## config.mk

```make
export PLATFORM = ihp-sg13g2
export DESIGN_NAME = syzygy_dac_nco
export DESIGN_NICKNAME = d
export VERILOG_FILES = /design/src/rtl/syzygy_dac_nco.sv
export SDC_FILE = /design/constraint.sdc
export NUM_CORES = 1
export LEC_CHECK = 0
export ABC_AREA = 1
export BUFFER_PORTS_ARGS = -buffer_cell sg13g2_buf_2
export CAP_MARGIN = 30
export CORE_MARGIN = 25
export CORE_UTILIZATION = 57
export CTS_CLUSTER_DIAMETER = 40
export CTS_CLUSTER_SIZE = 5
export DETAILED_ROUTE_END_ITERATION = 12
export PLACE_DENSITY = 0.82
export SLEW_MARGIN = 20
export SYNTH_ARGS = -nofsm -noshare
export SYNTH_HDL_FRONTEND = slang
export SYNTH_SLANG_ARGS = --single-unit
```

## constraint.sdc

```tcl
create_clock -name clk -period 2.6 [get_ports clk]
set_input_delay 0.26 -clock clk [delete_from_list [all_inputs] [get_ports clk]]
set_output_delay 0.26 -clock clk [all_outputs]
set_load 0.01 [all_outputs]
```

## src/rtl/syzygy_dac_nco.sv

```systemverilog
// ---------------------------------------------------------------------------
// syzygy_dac_nco
//   Numerically controlled oscillator that feeds an offset-binary DAC from an
//   external quarter-wave sine ROM. It has five stages:
//     S0 step    = freq_inc + inc_delta (mod 2^28)
//     S1 phase   = phase + step (mod 2^28), or 0 on phase_clr
//     S2 rom_addr from phase[25:16], mirrored in odd quadrants
//     S3 external ROM returns rom_data
//     S4 dac_data = 0x800 +/- magnitude, with the sign taken from the quadrant
//
// Ports
//   clk        in   1   clock, rising edge
//   reset      in   1   asynchronous active-high reset
//   dis        in   1   synchronous output disable (level)
//   phase_clr  in   1   one-cycle pulse that zeroes the accumulator
//   freq_inc   in  28   unsigned carrier increment per clock
//   inc_delta  in  28   signed FM offset added to freq_inc
//   rom_addr   out 10   quarter-wave ROM address (registered)
//   rom_data   in  11   ROM magnitude, valid one cycle after rom_addr
//   dac_data   out 12   offset-binary DAC sample (registered)
//   dac_valid  out  1   dac_data is derived from live phase
// ---------------------------------------------------------------------------
module syzygy_dac_nco (
    input  logic        clk,
    input  logic        reset,
    input  logic        dis,
    input  logic        phase_clr,
    input  logic [27:0] freq_inc,
    input  logic [27:0] inc_delta,
    output logic [9:0]  rom_addr,
    input  logic [10:0] rom_data,
    output logic [11:0] dac_data,
    output logic        dac_valid
);

    logic [27:0] step_q,  step_d;
    logic [27:0] phase_q, phase_d;
    logic [1:0]  quad1_q, quad1_d;   // quadrant travelling alongside rom_addr
    logic [1:0]  quad2_q, quad2_d;   // quadrant aligned with rom_data
    logic [9:0]  addr_q,  addr_d;
    logic [11:0] dac_q,   dac_d;
    logic [3:0]  vld_q,   vld_d;

    logic [1:0]  quad;
    logic [9:0]  idx;

    assign quad = phase_q[27:26];
    assign idx  = phase_q[25:16];

    always_comb begin
        // The signed offset is added in two's complement, so a plain
        // 28-bit sum wraps correctly in both directions.
        step_d  = freq_inc + inc_delta;
        phase_d = phase_clr ? 28'h0 : phase_q + step_q;
        // The quarter-wave table is read backwards in quadrants 1 and 3.
        addr_d  = quad[0] ? ~idx : idx;
        quad1_d = quad;
        quad2_d = quad1_q;
        // The lower half-wave is mirrored around mid-scale.
        // 0x7FF - m and 0x800 + m both stay inside 12 bits for m <= 2047.
        dac_d   = quad2_q[1] ? (12'h7FF - {1'b0, rom_data})
                             : (12'h800 + {1'b0, rom_data});
        vld_d   = {vld_q[2:0], 1'b1};

        // dis takes priority over phase_clr. Because it flushes the whole
        // pipe, the phase restarts from 0 when dis is dropped.
        if (dis) begin
            step_d  = 28'h0;
            phase_d = 28'h0;
            addr_d  = 10'h0;
            quad1_d = 2'b00;
            quad2_d = 2'b00;
            dac_d   = 12'h800;
            vld_d   = 4'h0;
        end
    end

    always_ff @(posedge clk or posedge reset) begin
        if (reset) begin
            step_q  <= 28'h0;
            phase_q <= 28'h0;
            quad1_q <= 2'b00;
            quad2_q <= 2'b00;
            addr_q  <= 10'h0;
            dac_q   <= 12'h800;
            vld_q   <= 4'h0;
        end else begin
            step_q  <= step_d;
            phase_q <= phase_d;
            quad1_q <= quad1_d;
            quad2_q <= quad2_d;
            addr_q  <= addr_d;
            dac_q   <= dac_d;
            vld_q   <= vld_d;
        end
    end

    assign rom_addr  = addr_q;
    assign dac_data  = dac_q;
    assign dac_valid = vld_q[3];

endmodule

```

=== Word-level counts from Yosys, hierarchy flattened ===
Cells that the tools add are included.

* Add/subtract/negate cells: 4
* Multiplexer cells: 10
* Bitwise gates (word level): 1

{| class="wikitable"
|+ Operators with widths
! kind !! count
|-
| 2-to-1 mux 28 bit || 3
|-
| adder 28 bit || 2
|-
| 2-to-1 mux 12 bit || 2
|-
| 2-to-1 mux 10 bit || 2
|-
| adder 12 x 11 -> 12 bit (first input constant) || 1
|-
| subtractor 11 x 11 -> 12 bit (first input constant) || 1
|-
| inverter 10 bit || 1
|-
| 2-to-1 mux 2 bit || 2
|-
| 2-to-1 mux 4 bit || 1
|}

* Register bits after elaboration: 86
* Bits of input ports: 71
* Logic and storage cells: 22

=== Longest topological paths before layout ===
Gate-level depths: netlist (run 1).

* Depth in word-level cells: 3
* Depth in mapped cells: 31

=== Worst setup path after synthesis (run 1) ===
No wires, ideal clock.

* Path type: input port to flip-flop
* Start: input port inc_delta[1]
* End: register step_q[27]
* Library setup time: 119 ps
* Arrival: 1,973 ps
* Required time: 2,481 ps
* Setup slack: 509 ps
* Cell stages on the path: 30
* Path buffers: 0
* Path through: xor2_1 > nand2_2 > nand2_2 > nand2_2 > nand2_2 > inv_4 > nand2_2 > nand3_1 > nand2_2 > nand3_1 > nand2_2 > nand3_1 > nand2_2 > nand2_2 > nand2_2 > nand2_2 > nand2_2 > nand2_2 > nand2_2 > nand2_2 > nor2_2 > nor2_2 > o21ai_1 > nand2_2 > nand2_2 > nand2_2 > nand2_2 > nand3_1 > nand2_1 > nor2_1

* Cells in the longest elaborated chain, start to end: 2

{| class="wikitable"
|+ RTL lines
! element !! line !! source
|-
| start: declaration || 29 || <nowiki>input logic [27:0] inc_delta,</nowiki>
|-
| adder 28 bit || 53 || <nowiki>step_d = freq_inc + inc_delta;</nowiki>
|-
| 2-to-1 mux 28 bit || 67 || <nowiki>if (dis) begin</nowiki>
|-
| via step_d[27] || 36 || <nowiki>logic [27:0] step_q, step_d;</nowiki>
|-
| end signal: assignment || 88 || <nowiki>step_q <= step_d;</nowiki>
|-
| end: declaration || 36 ||
|}

The timed path passes the listed nets, and every way through them passes these cells.

=== Final worst setup path (run 1) ===
* Start: register phase_q[0]
* End: register phase_q[26]

* Cells in the longest elaborated chain, start to end: 3

{| class="wikitable"
|+ RTL lines
! element !! line !! source
|-
| start: declaration || 37 || <nowiki>logic [27:0] phase_q, phase_d;</nowiki>
|-
| start signal: assignment || 89 || <nowiki>phase_q <= phase_d;</nowiki>
|-
| adder 28 bit || 54 || <nowiki>phase_d = phase_clr ? 28'h0 : phase_q + step_q;</nowiki>
|-
| 2-to-1 mux 28 bit || 54 ||
|-
| 2-to-1 mux 28 bit || 67 ||
|-
| via phase_d[26] || 37 ||
|}

The timed path passes the listed nets, and every way through them passes these cells.

==> impl_metrics.csv, run 1 <==
group,metric,value,unit
clocking,clk_latency,330,ps
timing,worst_pin_slew,245.0,ps
placement,place_inst,823,
die,die_w,178.0,um
clocking,postCtsSetupRepairBufs,0,
outcome,status,"finished with violations",
die,coreArea,15870,um^2
final_layout,n_fill_cell,830,
final_layout,fin_util,67.65,%
clocking,cts_tree,"built",
final_layout,area_growth,15.01,%
timing,hold_violations,0,
die,core.rowCount,33,
clocking,cts_buffer_depth,2,
route,drt-initial-drc-count,275,
global_routing,antenna_found_initial,0,
critical_path,critPathMaxFanout,4,
power_and_ir_drop,peakVddDrop,6148,uV
yosys,synth.area.top_cells,"dfrbpq_1 (44%), nand2_1 (9.7%), nor2_1 (8.6%)",
timing,clock_skew,3.288,ps
critical_path,crit_type,"flip-flop to flip-flop",
route,routed_wl,16.65,mm
final_layout,final_cell_count_no_fill,853,
yosys,synthCells,714,
power_and_ir_drop,p_total,3104,uW
yosys,avgSynthCellArea,13.07,um^2
critical_path,arrival,2610,ps
route,via_count,4639,
yosys,ys_seq_area_share,44.09,%
critical_path,cp-start-kind,"flip-flop",
final_layout,layout_common_cells,"nand2_1 (125), nor2_1 (110), inv_1 (106)",
die,dieArea,31670,um^2
placement,dpl-instance-area,10270,um^2
clocking,cts.clk_slew.worst_paths,30,ps
final_layout,final_area,10730,um^2
route,vias_per_cell,5.438,
clocking,cts_resized,0,
outcome,violations,"fanout limit",
die,ios,94,
critical_path,end_kind,"flip-flop",
final_layout,multiInputGateArea,4585,um^2
final_layout,final_common_cell,"nand2_1",
die,start_util,58.82,%
final_layout,nets,914,
yosys,synth_top_area_share,44.09,%
yosys,yosysWarnings,1,
yosys,synthesis.area,9333,um^2
clocking,ctsHoldBuffers,0,
worst_hold_path,min_path_type,"primary input to flip-flop",
yosys,synthFlopType,"dfrbpq_1",
route,final_antenna_net_count,0,
yosys,synthesis.nets,785,
power_and_ir_drop,p_leak,0.3782,uW
timing,setup-tns-final,0,ps
timing,setup_viol,0,
die,die_y,178.0,um
global_routing,grt_max_degree,17,
placement,gp_congestion,0.5288,
timing,period_needed,2394,ps
route,drt_first_pass_iters,4,
global_routing,first_global_vias,4533,
timing,maxSlewHeadroom,90.23,%
timing,fmax,417.8,MHz
global_routing,grt_pass1_wl,26.76,mm
placement,hpwl,13.66,mm
route,wire_per_inst,19.52,um
clocking,clkSinkCount,84,
global_routing,overflow,0,
timing,drv_fanout,1,
die,n_tap_cell,0,
placement,port-buffer-count,93,
power_and_ir_drop,cellPowerDensity,289.2,nW/um^2
route,drc_errors,0,
clocking,cts_root_buf,"buf_4",
final_layout,ff_latch_area,4115,um^2
timing,slew_viol_final,0,
clocking,numCtsBuffers,17,
clocking,htreeDepth,4,
job,drv_cap,0,
yosys,ys_ff_latch,84,
yosys,ys_types,28,
critical_path,cp.required,2820,ps
final_layout,drive_gt1_share,18.52,%
yosys,synth_largest_area_cell,"dfrbpq_1",
timing,min_period_over_period,92.07,%
final_layout,antennaDiodeCount,0,
global_routing,grt.total_usage,7.247,%
## layer usage
| layer | track usage [%] | up-vias | routed length [um] |
|---|---|---|---|
| Metal5 | 0 | - | 12 |
| Metal4 | 0 | 2 | 449 |
| Metal3 | 11.09 | 75 | 7050 |
| Metal2 | 18.78 | 1988 | 9138 |
| Metal1 | - | 2574 | - |
## Yosys cell counts (3+ instances only)
| cell type | count |
|---|---|
| inv_1 | 94 |
| nand2_1 | 125 |
| nand3_1 | 17 |
| nand2_2 | 37 |
| nand4_1 | 3 |
| or2_1 | 9 |
| dfrbpq_1 | 84 |
| nor2b_1 | 24 |
| nor2_1 | 110 |
| o21ai_1 | 39 |
| nor2_2 | 3 |
| nand2b_1 | 18 |
| or2_2 | 3 |
| nor3_1 | 11 |
| a21o_1 | 3 |
| and2_1 | 7 |
| and3_1 | 4 |
| xor2_1 | 17 |
| xnor2_1 | 7 |
| buf_1 | 10 |
| a21oi_1 | 80 |
## power by group
group | internal (uW) | total (uW) | switching (uW)
clock network | 477 | 800 | 323
registers | 1860 | 1890 | 29.9
logic | 171 | 416 | 245
total | 2510 | 3100 | 598
## cell families after synthesis
| logic type | synth area share [%] |
|---|---|
| XOR/XNOR | 3.733 |
| flip-flops | 44.09 |
| AO/OA/AOI/OAI | 12.36 |
| buffers and inverters | 6.785 |
| AND/OR/NAND/NOR | 33.03 |
## final timing paths
path                             start          end  slack [ps]  depth (start not counted)
max                         phase_q[0]  phase_q[26]         210                         25
min                        rom_data[0]  dac_data[0]         120                          3
max reg2reg                 phase_q[0]  phase_q[26]         210                         25
min reg2reg                   vld_q[1]     vld_q[2]         260                          1
max in group asynchronous        reset   step_q[14]        1710                          5
min in group asynchronous        reset  phase_q[22]         250                          2
## registers in the layout, indices dropped and copies added, names as in the netlist
signal and flops:
phase_q 28, step_q 28, dac_data 12, rom_addr 10, vld_q 4, quad1_q 1, quad2_q 1
## per-stage QoR
step	hold slack [ps]	worst slack, ps
after floorplan	246.4	508.6
after global placement	249.4	229.5
after detailed placement	251.1	143.9
after CTS	93.21	282.0
after global routing	82.66	-29.27
final	118.2	206.3
## cell type report
type | count | area share, %
multi-input cells | 523 | 42.71
clock inverters | 12 | 0.6085
repair buffers | 122 | 9.821
flip-flops and latches | 84 | 38.34
inverters | 95 | 4.868
clock buffers | 17 | 3.651
## worst max-delay path: stages, from the launching register on
cell	delay [ps]
dfrbpq_1	180
nand2_1	70
o21ai_1	170
nand2_2	110
nand3_1	70
nand3_1	120
nand2_1	80
nand3_1	140
nand3_1	90
nand3_1	100
nand3_1	80
nand3_1	90
nand2_2	70
nand2_2	40
nand2_1	60
nand2_2	60
nand2_2	50
nand3_1	140
nand2_1	110
a21oi_2	80
o21ai_1	120
nand2_1	70
nand2_1	50
nand2_1	50
nand2_1	40
nor2_1	30
Note: power is estimated with default switching activity, not from simulation.
==> run 2, diff against run 1 <==
--- a/config.mk
+++ b/config.mk
@@ -9,11 +9,11 @@
 export BUFFER_PORTS_ARGS = -buffer_cell sg13g2_buf_2
 export CAP_MARGIN = 30
 export CORE_MARGIN = 25
-export CORE_UTILIZATION = 57
+export CORE_UTILIZATION = 61
 export CTS_CLUSTER_DIAMETER = 40
 export CTS_CLUSTER_SIZE = 5
 export DETAILED_ROUTE_END_ITERATION = 12
-export PLACE_DENSITY = 0.82
+export PLACE_DENSITY = 0.87
 export SLEW_MARGIN = 20
 export SYNTH_ARGS = -nofsm -noshare
 export SYNTH_HDL_FRONTEND = slang
==> constraint.sdc (replaced) <==
create_clock -name clk -period 3.05 [get_ports clk]
set_input_delay 0.305 -clock clk [delete_from_list [all_inputs] [get_ports clk]]
set_output_delay 0.305 -clock clk [all_outputs]
set_load 0.01 [all_outputs]
==> run 2 against run 1 <==
  * The run still ends with fanout limit unresolved
  * Sequential cell count is the same
  * Combinational power fell by 15%
  * Global-route usage up 0.075 points
  * Design area about the same
  * Clock-buffer cell count unchanged
  * Via count barely moved
  * Critical endpoint unchanged
  * Largest cell class unchanged
  * Largest power group unchanged
==> impl_metrics.csv, run 2 (synthesis gave the netlist of run 1 again) <==
group,metric,value,unit
outcome,status,"finished with violations",
outcome,violations,"fanout limit",
die,core.rowCount,32,
route,final_antenna_net_count,0,
critical_path,crit_path_start,"phase_q[0]",
critical_path,crit_type,"flip-flop to flip-flop",
die,die_y,173.7,um
timing,slew_viol_final,0,
final_layout,drive_gt1_share,18.54,%
timing,min_period_over_period,76.74,%
final_layout,final_cell_count_no_fill,852,
clocking,htreeDepth,4,
global_routing,grt_max_degree,17,
clocking,cts_root_buf,"buf_4",
die,coreArea,14860,um^2
die,n_tap_cell,0,
worst_hold_path,min_path_type,"primary input to flip-flop",
timing,period_needed,2340,ps
route,drc_errors,0,
timing,clock_skew,5.141,ps
clocking,clk_latency,340,ps
clocking,clkSinkCount,84,
placement,gp_congestion,0.5148,
final_layout,area_growth,14.93,%
clocking,cts_tree,"built",
die,ios,94,
die,start_util,62.79,%
route,drt_first_pass_iters,4,
clocking,postCtsSetupRepairBufs,0,
clocking,cts.clk_slew.worst_paths,30,ps
die,die_w,173.7,um
final_layout,final_common_cell,"nand2_1",
worst_hold_path,hold_start,"dis",
clocking,cts_buffer_depth,2,
clocking,ctsHoldBuffers,0,
power_and_ir_drop,cellPowerDensity,246.9,nW/um^2
final_layout,antennaDiodeCount,0,
power_and_ir_drop,peakVddDrop,4929,uV
clocking,cts_resized,0,
job,drv_cap,0,
route,routed_wl,16.21,mm
route,drt-initial-drc-count,269,
placement,hpwl,13.50,mm
clocking,numCtsBuffers,17,
critical_path,arrival,2570,ps
final_layout,nets,913,
route,vias_per_cell,5.448,
timing,worst_pin_slew,242.5,ps
critical_path,cp-start-kind,"flip-flop",
timing,hold_violations,0,
placement,port-buffer-count,93,
route,via_count,4642,
timing,fmax,427.3,MHz
timing,setup_viol,0,
critical_path,regToRegStartpoint,"phase_q[0]",
global_routing,grt_pass1_wl,26.22,mm
final_layout,layout_common_cells,"nand2_1 (125), nor2_1 (110), inv_1 (106)",
timing,maxSlewHeadroom,90.33,%
critical_path,end_kind,"flip-flop",
route,wire_per_inst,19.03,um
global_routing,first_global_vias,4467,
timing,setup-tns-final,0,ps
global_routing,grt.total_usage,7.322,%
timing,drv_fanout,1,
critical_path,cp.required,3280,ps
global_routing,overflow,0,
placement,place_inst,823,
power_and_ir_drop,p_leak,0.3231,uW
timing,rsz0062_at_grt,"false",
die,dieArea,30170,um^2
critical_path,critPathMaxFanout,4,
global_routing,antenna_found_initial,0,
[run 2: cell types whose count changed in the layout (fill, tap and decap cells not counted), sizes merged]
| cell | previous run | this run |
|---|---|---|
| buf | 139 | 138 |
[run 2: final cells by class]
class                   count  area, um^2
inverters                  95       522.5
repair buffers            121        1047
fillers                   707        4137
clock buffers              17       391.9
flip-flops and latches     84        4115
clock inverters            12       65.32
multi-input cells         523        4585
[run 2: path summary, 6_finish.rpt]
check / to / slack, ps / depth (start not counted)
worst max register to register: phase_q[26] / 710 / 25
worst min-delay path: vld_q[3] / 120 / 2
max in group asynchronous: step_q[6] / 2040 / 5
worst max-delay path: phase_q[26] / 710 / 25
worst min register to register: vld_q[1] / 260 / 1
min in group asynchronous: quad2_q[1] / 280 / 2
[run 2: through the flow]
| step | cell area, um^2 | worst slack (ps) | utilization (%) | hold WS [ps] | total power, uW |
|---|---|---|---|---|---|
| 4_1_cts | 10730 | 735.6 | 72.17 | 113.8 | 2660 |
| 5_1_grt | 10730 | 397.4 | 72.17 | 98.67 | 2760 |
| 3_5_place_dp | 10270 | 527.5 | 69.09 | 249.7 | 1975 |
| 3_3_place_gp | 10270 | 636.3 | 69.09 | 248.9 | 1955 |
| 2_1_floorplan | 9333 | 913.6 | - | 246.4 | 1871 |
| 6_report | 10730 | 709.5 | 72.17 | 121.6 | 2649 |
[run 2: layer usage]
layer   GRT usage, %  up-vias  routed length (um)
Metal1             -     2568                   -
Metal2         19.42     1973                9000
Metal3         10.77      101                6671
Metal4       0.07274        0                 538
Metal5             0        -                   0
[run 2: power breakdown]
group | internal (uW) | switching [uW]
sequential | 1580 | 24.9
clock | 407 | 278
combinational | 146 | 209
[run 2: critical path, stage by stage, from the launching register on]
cell and delay, ps:
dfrbpq_1 180, nand2_1 70, o21ai_1 150, nand2_2 100, nand3_1 80, nand3_1 120, nand2_1 70, nand3_1 130
nand3_1 90, nand3_1 110, nand3_1 90, nand3_1 100, nand2_2 60, nand2_2 40, nand2_1 60, nand2_2 60
nand2_2 50, nand3_1 120, nand2_1 100, a21oi_2 90, o21ai_1 100, nand2_1 70, nand2_1 50, nand2_1 50
nand2_1 40, nor2_1 30
